## src/rtl/pool_2_reader.sv

```systemverilog
// Streams the layer-2 pooled maps out of the result RAM (port b) as a valid/ready stream.
// Reads are credit-limited so the skid FIFO always has room for every word still in flight.
module pool_2_reader #(
  parameter int DATA_WIDTH             = 16,
  parameter int OUT_FEATURE_WIDTH_POOL = 12,
  parameter int NUM_ONEMULT            = 4,
  parameter int POOL_ADDR_WIDTH        = 10,
  parameter int MAP_BITWIDTH           = 2,
  parameter int RD_LATENCY             = 2,
  parameter int FIFO_DEPTH             = 4
) (
  input  logic                       clk,
  input  logic                       reset,
  input  logic                       start,
  output logic                       rden_b,
  output logic [POOL_ADDR_WIDTH-1:0] address_b,
  input  logic [DATA_WIDTH-1:0]      q_b,
  output logic [DATA_WIDTH-1:0]      out_data,
  output logic [MAP_BITWIDTH-1:0]    out_map,
  output logic                       out_last,
  output logic                       out_valid,
  input  logic                       out_ready,
  output logic                       busy,
  output logic                       done
);

  localparam int MAP_SZ = OUT_FEATURE_WIDTH_POOL * OUT_FEATURE_WIDTH_POOL;
  localparam int TOTAL  = NUM_ONEMULT * MAP_SZ;
  localparam int PW     = $clog2(FIFO_DEPTH);
  localparam int CW     = $clog2(FIFO_DEPTH + RD_LATENCY + 1);
  localparam int POSW   = $clog2(MAP_SZ);

  typedef enum logic [1:0] {IDLE, READ, DRAIN, DONE} state_t;
  state_t state;

  logic [POOL_ADDR_WIDTH-1:0] addr;
  logic [POSW-1:0]            pos;
  logic [MAP_BITWIDTH-1:0]    map;

  logic [RD_LATENCY:1]                   vld_pipe;
  logic [RD_LATENCY:1][MAP_BITWIDTH-1:0] map_pipe;
  logic [RD_LATENCY:1]                   last_pipe;

  logic [FIFO_DEPTH-1:0][DATA_WIDTH-1:0]   fifo_data;
  logic [FIFO_DEPTH-1:0][MAP_BITWIDTH-1:0] fifo_map;
  logic [FIFO_DEPTH-1:0]                   fifo_last;
  logic [PW-1:0] wr_ptr, rd_ptr;
  logic [CW-1:0] count, count_next, inflight;
  logic          push, pop, at_last, pos_last;

  always_comb begin
    inflight = '0;
    for (int i = 1; i <= RD_LATENCY; i++) inflight = inflight + CW'(vld_pipe[i]);
  end

  assign push       = vld_pipe[RD_LATENCY];
  assign out_valid  = (count != '0);
  assign pop        = out_valid && out_ready;
  assign count_next = count + CW'(push) - CW'(pop);
  // Credits cover both FIFO contents and reads whose data has not landed yet.
  assign rden_b     = (state == READ) && ((count + inflight) < CW'(FIFO_DEPTH));
  assign address_b  = addr;
  assign at_last    = (addr == POOL_ADDR_WIDTH'(TOTAL - 1));
  assign pos_last   = (pos == POSW'(MAP_SZ - 1));

  assign out_data = fifo_data[rd_ptr];
  assign out_map  = fifo_map[rd_ptr];
  assign out_last = fifo_last[rd_ptr];

  always_ff @(posedge clk) begin
    if (reset) begin
      state     <= IDLE;
      addr      <= '0;
      pos       <= '0;
      map       <= '0;
      busy      <= 1'b0;
      done      <= 1'b0;
      vld_pipe  <= '0;
      map_pipe  <= '0;
      last_pipe <= '0;
      fifo_data <= '0;
      fifo_map  <= '0;
      fifo_last <= '0;
      wr_ptr    <= '0;
      rd_ptr    <= '0;
      count     <= '0;
    end else begin
      vld_pipe[1]  <= rden_b;
      map_pipe[1]  <= map;
      last_pipe[1] <= pos_last;
      for (int i = 2; i <= RD_LATENCY; i++) begin
        vld_pipe[i]  <= vld_pipe[i-1];
        map_pipe[i]  <= map_pipe[i-1];
        last_pipe[i] <= last_pipe[i-1];
      end

      if (push) begin
        fifo_data[wr_ptr] <= q_b;
        fifo_map[wr_ptr]  <= map_pipe[RD_LATENCY];
        fifo_last[wr_ptr] <= last_pipe[RD_LATENCY];
        wr_ptr <= (wr_ptr == PW'(FIFO_DEPTH - 1)) ? '0 : wr_ptr + 1'b1;
      end
      if (pop) rd_ptr <= (rd_ptr == PW'(FIFO_DEPTH - 1)) ? '0 : rd_ptr + 1'b1;
      count <= count_next;

      done <= 1'b0;
      case (state)
        IDLE: if (start) begin
          state <= READ;
          busy  <= 1'b1;
          addr  <= '0;
          pos   <= '0;
          map   <= '0;
        end
        READ: if (rden_b) begin
          if (at_last) state <= DRAIN;
          else         addr  <= addr + 1'b1;
          if (pos_last) begin
            pos <= '0;
            map <= map + 1'b1;
          end else begin
            pos <= pos + 1'b1;
          end
        end
        // Look ahead at count_next so done lands the cycle right after the final pop.
        DRAIN: if (inflight == '0 && count_next == '0) begin
          state <= DONE;
          done  <= 1'b1;
        end
        DONE: begin
          state <= IDLE;
          busy  <= 1'b0;
        end
        default: state <= IDLE;
      endcase
    end
  end

endmodule

```

## config.mk

```make
export PLATFORM = asap7
export DESIGN_NAME = pool_2_reader
export DESIGN_NICKNAME = d
export VERILOG_FILES = /design/src/rtl/pool_2_reader.sv
export SDC_FILE = /design/constraint.sdc
export NUM_CORES = 1
export LEC_CHECK = 0
export BUFFER_PORTS_ARGS = -buffer_cell BUFx3_ASAP7_75t_R
export CORE_MARGIN = 1
export CORE_UTILIZATION = 54
export CORNER = WC
export DETAILED_ROUTE_END_ITERATION = 8
export PLACE_DENSITY_LB_ADDON = 0.1
export RECOVER_POWER = 50
export SETUP_SLACK_MARGIN = 30.0
export SLEW_MARGIN = 20
export SYNTH_ARGS = -nofsm -noshare
export SYNTH_HDL_FRONTEND = slang
export SYNTH_SLANG_ARGS = --single-unit
```

## constraint.sdc

```tcl
# times in ps, capacitances in fF
create_clock -name clk -period 590 [get_ports clk]
set_clock_uncertainty 20 [all_clocks]
set_input_delay 147.5 -clock clk [delete_from_list [all_inputs] [get_ports clk]]
set_output_delay 147.5 -clock clk [all_outputs]
set_load 1 [all_outputs]
```

## asap7_excerpts/config.mk

```make
# Some lines of asap7/config.mk
# A value set with ?= is a default, which the design's own settings replace.
export DONT_USE_CELLS          = *x1p*_ASAP7* *xp*_ASAP7*
export DONT_USE_CELLS          += SDF* ICG*
export IO_PLACER_H             ?= M4
export IO_PLACER_V             ?= M5
export PLACE_DENSITY ?= 0.60
export MIN_ROUTING_LAYER       ?= M2
export MIN_CLK_ROUTING_LAYER   ?= M4
export MAX_ROUTING_LAYER       ?= M7
```

## asap7_excerpts/tech.lef

```lef
# Some lines of asap7/lef/asap7_tech_1x_201209.lef
LAYER M2
  TYPE ROUTING ;
  DIRECTION HORIZONTAL ;
  WIDTH 0.018 ;
  PITCH 0.045 0.036 ;
END M2
LAYER M3
  TYPE ROUTING ;
  DIRECTION VERTICAL ;
  PITCH 0.036 ;
  WIDTH 0.018 ;
END M3
LAYER M4
  TYPE ROUTING ;
  DIRECTION HORIZONTAL ;
  PITCH 0.048 ;
  WIDTH 0.024 ;
END M4
LAYER M5
  TYPE ROUTING ;
  DIRECTION VERTICAL ;
  PITCH 0.048 ;
  WIDTH 0.024 ;
END M5
LAYER M6
  TYPE ROUTING ;
  DIRECTION HORIZONTAL ;
  PITCH 0.064 ;
  WIDTH 0.032 ;
END M6
LAYER M7
  TYPE ROUTING ;
  DIRECTION VERTICAL ;
  PITCH 0.064 ;
  WIDTH 0.032 ;
  TYPE ROUTING ;
  DIRECTION VERTICAL ;
END M7
# Some lines of asap7/lef/asap7sc7p5t_28_R_1x_220121a.lef
SITE asap7sc7p5t
  CLASS CORE ;
  SIZE 0.054 BY 0.270 ;
END asap7sc7p5t
```

## asap7_excerpts/setRC.tcl

```tcl
# Some lines of asap7/setRC.tcl
# kohm/um and fF/um, for estimates until the routed wires are extracted.
set_layer_rc -layer M2 -resistance 4.62311E-02 -capacitance 1.84542E-01
set_layer_rc -layer M3 -resistance 3.63251E-02 -capacitance 1.53955E-01
set_layer_rc -layer M4 -resistance 2.03083E-02 -capacitance 1.89434E-01
set_layer_rc -layer M5 -resistance 1.93005E-02 -capacitance 1.71593E-01
set_layer_rc -layer M6 -resistance 1.18619E-02 -capacitance 1.76146E-01
set_layer_rc -layer M7 -resistance 1.25311E-02 -capacitance 1.47030E-01
set_wire_rc -signal -resistance 3.23151E-02 -capacitance 1.73323E-01
set_wire_rc -clock -resistance 5.13971E-02 -capacitance 1.44549E-01
```

## asap7_excerpts/cells.lib

```liberty
/* Parts of the Liberty data used for synthesis and timing (excerpt, values as in the source). It
   holds, for a selection of cell families, the type with the most total area after synthesis of run
   1. It also covers part of the worst setup path after layout of run 1. Some of that path's arcs
   have their delay table, with only the index points near the path's slews and loads. Units and
   nominal conditions, the same in each file, are given once. Everything else is left out. */
/* asap7/lib/NLDM/asap7sc7p5t_INVBUF_RVT_SS_nldm_220122.lib.gz */
library (asap7sc7p5t_INVBUF_RVT_SS_nldm_211120) {
  delay_model : table_lookup;
  capacitive_load_unit (1,ff);
  leakage_power_unit : "1pW";
  time_unit : "1ps";
  voltage_unit : "1V";
  nom_temperature : 100;
  nom_voltage : 0.63;
  operating_conditions (PVT_0P63V_100C) {
    process : 1;
    temperature : 100;
    voltage : 0.63;
  }
  lu_table_template (delay_template_7x7_x1) {
    variable_1 : input_net_transition;
    variable_2 : total_output_net_capacitance;
  }
  cell (BUFx2_ASAP7_75t_R) {
    area : 0.0729;
    leakage_power () {
      value : 1885.9;
    }
    pin (Y) {
      direction : output;
      function : "A";
      max_capacitance : 92.16;
    }
    pin (A) {
      direction : input;
      capacitance : 0.5065;
      rise_capacitance : 0.5065;
      fall_capacitance : 0.506375;
    }
  }
  cell (BUFx3_ASAP7_75t_R) {
    area : 0.08748;
    pin (Y) {
      direction : output;
      function : "A";
      max_capacitance : 92.16;
      timing () {
        related_pin : "A";
        timing_sense : positive_unate;
        timing_type : combinational;
        cell_fall (delay_template_7x7_x1) {
          index_1 ("20, 40");
          index_2 ("1.44, 2.88");
          values ( \
            "30.0864, 33.4763", \
            "37.0392, 40.4033" \
          );
        }
      }
    }
    pin (A) {
      direction : input;
      capacitance : 0.587707;
      rise_capacitance : 0.587656;
      fall_capacitance : 0.587707;
    }
  }
  cell (INVx1_ASAP7_75t_R) {
    area : 0.04374;
    pin (Y) {
      direction : output;
      function : "!A";
      max_capacitance : 46.08;
      timing () {
        related_pin : "A";
        timing_sense : negative_unate;
        timing_type : combinational;
        cell_rise (delay_template_7x7_x1) {
          index_1 ("20, 40, 80");
          index_2 ("0.72, 1.44, 2.88");
          values ( \
            "15.21, 20.0288, 29.3156", \
            "20.1677, 26.8262, 36.9058", \
            "26.7299, 36.0015, 49.924" \
          );
        }
      }
    }
    pin (A) {
      direction : input;
      capacitance : 0.578766;
      rise_capacitance : 0.578766;
      fall_capacitance : 0.578112;
    }
  }
}
/* asap7/lib/NLDM/asap7sc7p5t_OA_RVT_SS_nldm_211120.lib.gz */
library (asap7sc7p5t_OA_RVT_SS_nldm_211120) {
  lu_table_template (delay_template_7x7_x1) {
    variable_1 : input_net_transition;
    variable_2 : total_output_net_capacitance;
  }
  cell (OA211x2_ASAP7_75t_R) {
    area : 0.11664;
    leakage_power () {
      value : 2244.72;
    }
    pin (Y) {
      direction : output;
      function : "(A1 * B * C) + (A2 * B * C)";
      max_capacitance : 92.16;
    }
    pin (A1) {
      direction : input;
      capacitance : 0.452518;
      rise_capacitance : 0.450054;
      fall_capacitance : 0.452518;
    }
    pin (A2) {
      direction : input;
      capacitance : 0.481403;
      rise_capacitance : 0.481403;
      fall_capacitance : 0.480953;
    }
    pin (B) {
      direction : input;
      capacitance : 0.364942;
      rise_capacitance : 0.364942;
      fall_capacitance : 0.359935;
    }
    pin (C) {
      direction : input;
      capacitance : 0.375156;
      rise_capacitance : 0.375156;
      fall_capacitance : 0.368269;
    }
  }
  cell (OA31x2_ASAP7_75t_R) {
    area : 0.2187;
    pin (Y) {
      direction : output;
      function : "(A1 * B1) + (A2 * B1) + (A3 * B1)";
      max_capacitance : 92.16;
      timing () {
        related_pin : "A2";
        timing_sense : positive_unate;
        timing_type : combinational;
        cell_rise (delay_template_7x7_x1) {
          index_1 ("20, 40, 80");
          index_2 ("1.44, 2.88");
          values ( \
            "41.8311, 48.0502", \
            "48.7546, 54.9563", \
            "60.5088, 66.8286" \
          );
        }
      }
    }
    pin (A1) {
      direction : input;
      capacitance : 0.82115;
      rise_capacitance : 0.811199;
      fall_capacitance : 0.82115;
    }
    pin (A2) {
      direction : input;
      capacitance : 0.825409;
      rise_capacitance : 0.817764;
      fall_capacitance : 0.825409;
    }
    pin (A3) {
      direction : input;
      capacitance : 1.00409;
      rise_capacitance : 1.00409;
      fall_capacitance : 1.00095;
    }
    pin (B1) {
      direction : input;
      capacitance : 0.466158;
      rise_capacitance : 0.466158;
      fall_capacitance : 0.460457;
    }
  }
}
/* asap7/lib/NLDM/asap7sc7p5t_SEQ_RVT_SS_nldm_220123.lib */
library (asap7sc7p5t_SEQ_RVT_SS_nldm_220123) {
  lu_table_template (delay_template_7x7) {
    variable_1 : input_net_transition;
    variable_2 : total_output_net_capacitance;
  }
  cell (DFFHQNx1_ASAP7_75t_R) {
    area : 0.2916;
    leakage_power () {
      value : 3148.24;
    }
    pin (QN) {
      direction : output;
      function : "IQN";
      max_capacitance : 46.08;
      timing () {
        related_pin : "CLK";
        timing_sense : non_unate;
        timing_type : rising_edge;
        cell_fall (delay_template_7x7) {
          index_1 ("10, 20, 40");
          index_2 ("0.72, 1.44");
          values ( \
            "70.7562, 79.0601", \
            "74.375, 82.6789", \
            "81.2066, 89.5065" \
          );
        }
      }
    }
    pin (CLK) {
      direction : input;
      capacitance : 0.446638;
      rise_capacitance : 0.446567;
      fall_capacitance : 0.446638;
    }
    pin (D) {
      direction : input;
      capacitance : 0.524726;
      rise_capacitance : 0.524726;
      fall_capacitance : 0.518657;
    }
    ff (IQN,IQNN) {
      clocked_on : "CLK";
      next_state : "!D";
    }
  }
}
/* asap7/lib/NLDM/asap7sc7p5t_SIMPLE_RVT_SS_nldm_211120.lib.gz */
library (asap7sc7p5t_SIMPLE_RVT_SS_nldm_211120) {
  lu_table_template (delay_template_7x7_x1) {
    variable_1 : input_net_transition;
    variable_2 : total_output_net_capacitance;
  }
  cell (NAND2x1_ASAP7_75t_R) {
    area : 0.08748;
    leakage_power () {
      value : 1019.9;
    }
    pin (Y) {
      direction : output;
      function : "(!A) + (!B)";
      max_capacitance : 46.08;
      timing () {
        related_pin : "B";
        timing_sense : negative_unate;
        timing_type : combinational;
        cell_fall (delay_template_7x7_x1) {
          index_1 ("20, 40");
          index_2 ("1.44, 2.88, 5.76");
          values ( \
            "17.3212, 23.6727, 36.3268", \
            "22.6604, 30.5918, 43.5317" \
          );
        }
      }
    }
    pin (A) {
      direction : input;
      capacitance : 0.924899;
      rise_capacitance : 0.924899;
      fall_capacitance : 0.89242;
    }
    pin (B) {
      direction : input;
      capacitance : 0.924444;
      rise_capacitance : 0.924352;
      fall_capacitance : 0.924444;
    }
  }
  cell (OR5x1_ASAP7_75t_R) {
    area : 0.11664;
    pin (Y) {
      direction : output;
      function : "(A) + (B) + (C) + (D) + (E)";
      max_capacitance : 46.08;
      timing () {
        related_pin : "E";
        timing_sense : positive_unate;
        timing_type : combinational;
        cell_fall (delay_template_7x7_x1) {
          index_1 ("10, 20");
          index_2 ("0.72, 1.44, 2.88, 5.76");
          values ( \
            "71.802, 78.8959, 90.0949, 108.141", \
            "73.7134, 80.7947, 91.9709, 110.042" \
          );
        }
      }
    }
    pin (A) {
      direction : input;
      capacitance : 0.483058;
      rise_capacitance : 0.483058;
      fall_capacitance : 0.480976;
    }
    pin (B) {
      direction : input;
      capacitance : 0.434739;
      rise_capacitance : 0.428503;
      fall_capacitance : 0.434739;
    }
    pin (C) {
      direction : input;
      capacitance : 0.433194;
      rise_capacitance : 0.425076;
      fall_capacitance : 0.433194;
    }
    pin (D) {
      direction : input;
      capacitance : 0.434474;
      rise_capacitance : 0.424912;
      fall_capacitance : 0.434474;
    }
    pin (E) {
      direction : input;
      capacitance : 0.47167;
      rise_capacitance : 0.461119;
      fall_capacitance : 0.47167;
    }
  }
}
```

Cells and area after synthesis of run 1, for the excerpt's cell types:

Instances and area
* DFFHQNx1: count 115, area of all instances 33.534 um^2
* OA211x2: count 98, area of all instances 11.431 um^2
* NAND2x1: count 108, area of all instances 9.448 um^2
* BUFx2: count 126, area of all instances 9.185 um^2
* INVx1: count 71, area of all instances 3.106 um^2
* OR5x1: count 2, area of all instances 0.233 um^2
* OA31x2: count 1, area of all instances 0.219 um^2
* BUFx3: count 1, area of all instances 0.087 um^2
* other types (26): count 187, area of all instances 18.823 um^2
* total: count 709, area of all instances 86.066 um^2

Cell delays on the worst setup path of the routed design of run 1:

With extracted wires. A load is pins plus wire; the timer also models wire resistance, so a delay can differ from the table's value at that load.

* path type: reg2out
* clock arrival at the launching flip-flop: 120.6 ps

Arcs
* DFFHQNx1: timing arc CLK to QN, edge in and out rise to fall, wire delay to the input 0.0 ps, input slew 20.2 ps, fanout 2, output load 1.10 fF, arc delay 78.8 ps, output arrival 199.4 ps
* BUFx3: timing arc A to Y, edge in and out fall to fall, wire delay to the input 0.1 ps, input slew 35.2 ps, fanout 3, output load 2.65 fF, arc delay 38.1 ps, output arrival 237.5 ps
* OR5x1: timing arc E to Y, edge in and out fall to fall, wire delay to the input 0.2 ps, input slew 16.9 ps, fanout 2, output load 1.55 fF, arc delay 81.1 ps, output arrival 318.8 ps
* INVx1: timing arc A to Y, edge in and out fall to rise, wire delay to the input 0.1 ps, input slew 35.8 ps, fanout 1, output load 1.17 fF, arc delay 23.0 ps, output arrival 341.9 ps
* OA31x2: timing arc A2 to Y, edge in and out rise to rise, wire delay to the input 0.1 ps, input slew 27.0 ps, fanout 2, output load 2.05 fF, arc delay 46.7 ps, output arrival 388.8 ps
* NAND2x1: timing arc B to Y, edge in and out rise to fall, wire delay to the input 0.4 ps, input slew 28.0 ps, fanout 2, output load 1.45 fF, arc delay 19.5 ps, output arrival 408.6 ps
* INVx1: timing arc A to Y, edge in and out fall to rise, wire delay to the input 0.1 ps, input slew 24.7 ps, fanout 1, output load 0.63 fF, arc delay 15.7 ps, output arrival 424.5 ps
* BUFx3: timing arc A to Y, edge in and out rise to rise, wire delay to the input 0.0 ps, input slew 17.0 ps, fanout 1, output load 1.22 fF, arc delay 25.4 ps, output arrival 449.9 ps

* arrival: 450.1 ps
* required time: 422.5 ps
* slack: -27.6 ps

==> results of run 1 <==
-- synth_stat cells (all sizes together) (2+ instances only) --
library cell,n
BUF,131
AOI221,2
OR4,9
INV,71
OR5,2
OR2,5
OAI21,5
XOR2,4
DFFHQN,115
AO21,52
AND2,11
AOI21,4
AO32,4
AND5,2
AO221,2
OR3,14
AND3,16
NOR2,33
XNOR2,4
NAND2,108
AND4,6
OA211,98
OA21,4
-- cell families (layout without fill, tap and decap cells) --
family | Yosys count | in the layout
xor gates and xnor gates | 8 | 8
DFF | 115 | 115
and+or+nand+nor | 208 | 208
buffers and inverters | 202 | 192
adders and majority gates | 1 | 1
AOI/OAI and AO/OA | 175 | 175
-- area by class of cell --
cell class	instances	area share, %
clock buffers	30	5.08
clock inverters	2	0.157
inverters	71	3.40
multi-input cells	392	43.0
flip-flops and latches	115	36.2
well taps	92	2.89
repair buffers	89	9.25
-- per-stage QoR --
stage          TNS [ps]  power, mW  util, %
2_1_floorplan         0      0.293        -
3_3_place_gp          0      0.309     54.6
3_5_place_dp          0      0.310     54.6
4_1_cts            -217      0.509     59.2
5_1_grt            -584      0.524     59.3
6_report           -290      0.508     59.3
-- repair_timing --
action	in CTS	in global routing
gates cloned	4	0
pin swaps	7	12
resized for setup	24	5
setup buffers	11	3
setup endpoints to repair	20	21
-- sequential cells by signal, summed over array words and instances (netlist names), 3 cells and up --
signal	count
pos	8
fifo_data	64
fifo_last	4
fifo_map	8
map_pipe	4
address_b	10
count	3
-- worst max-delay path by stage --
stage                                    from                     to  slack, ps  cells after the start
after floorplan           count[1]$_SDFF_PP0_  state[0]$_SDFFE_PP0P_        0.3                     11
after global placement              out_ready  state[0]$_SDFFE_PP0P_         13                     11
after detailed placement            out_ready  state[0]$_SDFFE_PP0P_          3                     10
after CTS                 count[1]$_SDFF_PP0_                 rden_b        -25                      7
after global routing      count[2]$_SDFF_PP0_                 rden_b        -50                      7
final                     count[2]$_SDFF_PP0_                 rden_b        -28                      7
-- power by group through the flow --
| stage | clock network, mW | registers, mW | logic (mW) |
|---|---|---|---|
| 2_1_floorplan | 0 | 0.209 | 0.0844 |
| 3_3_place_gp | 0 | 0.209 | 0.0995 |
| 3_5_place_dp | 0 | 0.209 | 0.101 |
| 4_1_cts | 0.195 | 0.203 | 0.111 |
| 5_1_grt | 0.202 | 0.204 | 0.118 |
| 6_report | 0.192 | 0.204 | 0.113 |
-- per-layer routing --
layer	GRT usage (%)	up-vias	part of all wire [%]
M1	-	2255	-
M2	18.9	3152	38
M3	18.9	267	51
M4	3.46	41	8.5
M5	2.08	0	2.0
M6	0	0	0
M7	0	-	0
==> out/summary.txt, run 1 <==
number of vias after detailed routing = 5715
antenna diode instance count = 0
die height = 14.6 um
post-detailed-route wirelength per cell = 1.92 um
number of buffer and inverter instances along the worst setup path = 4
start point of the worst min-delay path = map_pipe[0]$_SDFF_PP0_
CTS Hold Bufs = 0
CTS H-Tree Depth = 4
routed length on M2 = 581 um
count of pins on the block boundary = 53
sequential group share of total power = 40.1%
proportion of total power due to net switching = 26.2%
starting density of the core = 55.1%
Final min period = 618 ps
remaining design rule violation count = 0
area fraction of the dominant cell type after synthesis = 39.0%
Crit Reg-Reg Endpoint = state[0]$_SDFFE_PP0P_
overflow left after global routing = 0
cell family contributing the most delay on the critical path = buffers and inverters
wire length after detailed routing = 1520 um
hold path depth = 1
slowest stage cell, crit path = OR5x1
FP Rows = 46
layout overhead on the synthesized area = 7.71%
Worst Hold Margin = 52.1 ps
total global routing track utilization = 8.94%
proportion of register bits with asynchronous set or reset after synthesis = 0%
count of final max-slew check failures = 0
Die ar. = 214 um^2
largest net degree at the start of global routing = 47
Vias per Instance = 7.23
# fillers = 844
wire length of the first global-routing pass = 2470 um
CP required = 423 ps
worst setup slack after layout = -27.6 ps
total instance count after detailed placement = 741
remaining antenna violation count = 0
commonest non-fill, non-tap cells in the layout = DFFHQNx1, NAND2x1, OA211x2, INVx1, AO21x1
Clock Sinks = 115
fraction of synthesized cell area in xor and xnor cells = 1.49%
minimum setup slack among reg-to-reg paths = 0.8 ps
synthesized-area fraction occupied by ao, oa, aoi and oai cells = 22.5%
Root Buffer = BUFx4
largest family of logic cells by synthesized area = compound AO/OA/AOI/OAI gates
worst-path fanout max = 3
leakage power total = 1340 nW
type of element capturing the critical path = output port
summed instance area of the synthesized netlist = 86.1 um^2
die span in x = 14.6 um
number of buffers added by the clock tree synthesis step = 17
critical path startpoint category = register
Core Footprint = 156 um^2
First-pass DRT Iterations = 4
Clock Pin Slew Worst Setup and Hold Paths = 20 ps
Worst Hold End = map_pipe[2]$_SDFF_PP0_
violations in the final reports = setup timing
Clk Latency, worst-skew pair = 122 ps
Area contributors post-synth = DFFHQNx1, OA211x2, NAND2x1
critical path start-end classification = register to output port
r2r startpoint = count[0]$_SDFF_PP0_
share of synthesized area occupied by flip-flops and latches = 39.0%
M4 wirelength from detailed routing = 129 um
total of endpoints with negative setup slack in the final report = 16
non-filler instance count after layout = 791
post-layout instance area = 92.7 um^2
layout cell share with drive strength beyond 1 = 37.2%
part of the total power dissipated in combinational logic = 22.1%
Synthesis Warnings = 1
Synth Net Count = 730
Main synth FF type = DFFHQNx1
RSZ-0062 raised after global routing = yes
vias in the first global route = 5411
result of the run = finished, violations left
post-place instance area = 85.3 um^2
sequential standard cell area = 33.6 um^2
gate count of the mapped netlist = 709
Worst Path Arrival = 450 ps
number of port buffers = 52
worst-case clock buffer depth = 2
leading cell type in the layout, fill and taps excluded = DFFHQNx1
Initial DRC Count = 107
net switching power = 0.133 mW
Max-cap violations = 0
biggest cell delay along the critical path = 81 ps
basic-gate share of the synthesized area counting and, or, nand and nor cells = 21.7%
area occupied by multi-input gates = 39.9 um^2
power density of the placed cells = 5490 nW/um^2
clock share of power = 37.8%
HPWL after DPL = 924 um
Yosys cell types = 34
post-synth top area cell = DFFHQNx1
peak supply drop = 2300 uV
pin slew with the least headroom to its limit = 273 ps
post-synthesis adder-cell area fraction = 0.237%
TritonCTS clock tree = done
fraction of the cycle the final worst path needs = 105%
Routability Congestion = 0.530
total length of routed M3 wires = 777 um
synthesis-stage register bit count = 115
mean area per synthesized cell = 0.121 um^2
number of cells on the worst reg-to-reg path = 11
Max Clk Rate = 1620 MHz
Internal = 0.374 mW
Tightest Hold Check Type = register to register
worst slack, placed = 2.94 ps
Nets = 707
cells traversed along the worst timing path = BUFx3, OR5x1, INVx1, OA31x2, NAND2x1, INVx1, BUFx3
tightest slew margin relative to the limit = 14.7%
final hold violation count = 0
Note: power is estimated with default switching activity, not from simulation.
==> run 2: changes to the inputs <==
--- a/config.mk
+++ b/config.mk
@@ -6,8 +6,10 @@
 export NUM_CORES = 1
 export LEC_CHECK = 0
 export BUFFER_PORTS_ARGS = -buffer_cell BUFx3_ASAP7_75t_R
+export CELL_PAD_IN_SITES_DETAIL_PLACEMENT = 1
+export CELL_PAD_IN_SITES_GLOBAL_PLACEMENT = 1
 export CORE_MARGIN = 1
-export CORE_UTILIZATION = 54
+export CORE_UTILIZATION = 51
 export CORNER = WC
 export DETAILED_ROUTE_END_ITERATION = 8
 export PLACE_DENSITY_LB_ADDON = 0.1
==> constraint.sdc (replaced) <==
# times in ps, capacitances in fF
create_clock -name clk -period 730 [get_ports clk]
set_clock_uncertainty 20 [all_clocks]
set_input_delay 182.5 -clock clk [delete_from_list [all_inputs] [get_ports clk]]
set_output_delay 182.5 -clock clk [all_outputs]
set_load 1 [all_outputs]
==> out/summary.txt, run 2 (synthesized netlist as in run 1, its figures left out) <==
Core Footprint = 164 um^2 (was 156 um^2)
final hold violation count = 0 (unchanged)
commonest non-fill, non-tap cells in the layout = DFFHQNx1, NAND2x1, OA211x2, INVx1, AO21x1 (unchanged)
pin slew with the least headroom to its limit = 346 ps (was 273 ps)
Routability Congestion = 0.527 (was 0.530)
CP required = 528 ps (was 423 ps)
worst-path fanout max = 8 (was 3)
First-pass DRT Iterations = 4 (unchanged)
layout overhead on the synthesized area = 5.44% (was 7.71%)
area occupied by multi-input gates = 39.6 um^2 (was 39.9 um^2)
post-detailed-route wirelength per cell = 2.01 um (was 1.92 um)
number of buffer and inverter instances along the worst setup path = 3 (was 4)
number of cells on the worst reg-to-reg path = 9 (was 11)
largest net degree at the start of global routing = 82 (was 47)
RSZ-0062 raised after global routing = yes (unchanged)
Initial DRC Count = 83 (was 107)
Final min period = 697 ps
type of element capturing the critical path = output port (unchanged)
number of buffers added by the clock tree synthesis step = 17 (unchanged)
Crit Reg-Reg Endpoint = state[0]$_SDFFE_PP0P_ (unchanged)
peak supply drop = 1340 uV (was 2300 uV)
post-place instance area = 84.5 um^2 (was 85.3 um^2)
antenna diode instance count = 0 (unchanged)
hold path depth = 1 (unchanged)
layout cell share with drive strength beyond 1 = 35.3% (was 37.2%)
leading cell type in the layout, fill and taps excluded = DFFHQNx1 (unchanged)
Setup Total Neg Slack = 0 ps (was -290 ps)
worst slack, placed = 76.0 ps (was 2.94 ps)
wire length of the first global-routing pass = 2560 um (was 2470 um)
total of endpoints with negative setup slack in the final report = 0 (was 16)
slowest stage cell, crit path = DFFHQNx1 (was OR5x1)
Worst Hold End = map_pipe[2]$_SDFF_PP0_ (unchanged)
die span in x = 15.0 um (was 14.6 um)
cell family contributing the most delay on the critical path = simple AND/OR/NAND/NOR gates (was buffers and inverters)
starting density of the core = 52.3% (was 55.1%)
count of final max-slew check failures = 82 (was 0)
Nets = 696 (was 707)
start point of the worst min-delay path = map_pipe[0]$_SDFF_PP0_ (unchanged)
remaining antenna violation count = 0 (unchanged)
post-layout instance area = 90.7 um^2 (was 92.7 um^2)
vias in the first global route = 5525 (was 5411)
CTS Hold Bufs = 0 (unchanged)
worst setup slack after layout = 33.2 ps (was -27.6 ps)
Vias per Instance = 7.12 (was 7.23)
die height = 15.0 um (was 14.6 um)
power density of the placed cells = 4510 nW/um^2 (was 5490 nW/um^2)
HPWL after DPL = 996 um (was 924 um)
Design Power = 0.410 mW (was 0.508 mW)
sequential standard cell area = 33.6 um^2 (unchanged)
Root Buffer = BUFx4 (unchanged)
Max Clk Rate = 1440 MHz
Tightest Hold Check Type = register to register (unchanged)
Max-cap violations = 0 (unchanged)
TritonCTS clock tree = done (unchanged)
Die ar. = 225 um^2 (was 214 um^2)
overflow left after global routing = 0 (unchanged)
tightest slew margin relative to the limit = -8.15% (was 14.7%)
number of vias after detailed routing = 5570 (was 5715)
violations in the final reports = slew limit (was setup timing)
Clk Latency, worst-skew pair = 121 ps (was 122 ps)
critical path start-end classification = register to output port (unchanged)
FP Rows = 47 (was 46)
biggest cell delay along the critical path = 117 ps (was 81 ps)
Clock Sinks = 115 (unchanged)
worst-case clock buffer depth = 2 (unchanged)
CTS H-Tree Depth = 4 (unchanged)
number of port buffers = 52 (unchanged)
r2r startpoint = count[2]$_SDFF_PP0_ (was count[0]$_SDFF_PP0_)
wire length after detailed routing = 1570 um (was 1520 um)
minimum setup slack among reg-to-reg paths = 132 ps (was 0.8 ps)
non-filler instance count after layout = 782 (was 791)
total global routing track utilization = 8.64% (was 8.94%)
# fillers = 1150 (was 844)
Worst Path Arrival = 494 ps (was 450 ps)
fraction of the cycle the final worst path needs = 95.4%
cells traversed along the worst timing path = OR5x1, INVx1, OA31x2, NAND2x1, INVx1, BUFx3 (was BUFx3, OR5x1, INVx1, OA31x2, NAND2x1, INVx1, BUFx3)
Clock Pin Slew Worst Setup and Hold Paths = 21 ps (was 20 ps)
number of flip-flops under the largest register name = 64 (unchanged)
register bank with the most flops = fifo_data (unchanged)
count of pins on the block boundary = 53 (unchanged)
remaining design rule violation count = 0 (unchanged)
critical path startpoint category = register (unchanged)
total instance count after detailed placement = 733 (was 741)
result of the run = finished, violations left (unchanged)
leakage power total = 1280 nW (was 1340 nW)
most common cell type on the critical path = INVx1
==> run 2: cell count changes in the layout (fill, tap and decap cells not counted), sizes merged <==
cell and change:
BUF -16, INV +5
==> run 2: final cells by class <==
cell class                      instances  area share [%]
Multi-Input combinational cell        392            43.6
Sequential cell                       115            37.0
Timing Repair Buffer                   78            7.34
Clock buffer                           25            5.04
Inverter                               71            3.44
Tap cell                               94            3.02
Clock inverter                          7           0.562
==> run 2: worst max path at each step <==
stage / start / endpoint / slack (ps) / depth (start not counted)
after CTS: state[0]$_SDFFE_PP0P_ / rden_b / 14 / 6
after floorplan: out_ready / state[0]$_SDFFE_PP0P_ / 109 / 11
after detailed placement: out_ready / state[0]$_SDFFE_PP0P_ / 76 / 10
after global placement: start / rden_b / 93 / 7
final: count[0]$_SDFF_PP0_ / rden_b / 33 / 6
after global routing: count[0]$_SDFF_PP0_ / rden_b / 9 / 6
==> run 2: timing repair <==
| item | 4_1_cts | 5_1_grt |
|---|---|---|
| setup endpoints to repair | 13 | 13 |
| gates resized for setup | 2 | 1 |
| setup buffers | 1 | 16 |
| pin swaps | 0 | 1 |
==> run 2: layer usage <==
layer	routed length [um]	track usage, %
M7	0	0
M6	0	0
M5	37	2.60
M4	93	3.04
M3	814	18.3
M2	625	18.0
==> run 2: stage by stage <==
step	utilization, %	hold WS (ps)
floorplan	-	51.7
global placement	51.4	52.3
detailed placement	51.4	52.7
CTS	54.6	48.1
global route	55.2	51.2
finish	55.2	46.8
==> run 2: power by group <==
part           total [mW]  internal (mW)  switching [mW]
Sequential          0.166          0.158         0.00751
Clock               0.163          0.102          0.0605
Combinational      0.0806         0.0382          0.0415
Total               0.410          0.299           0.109
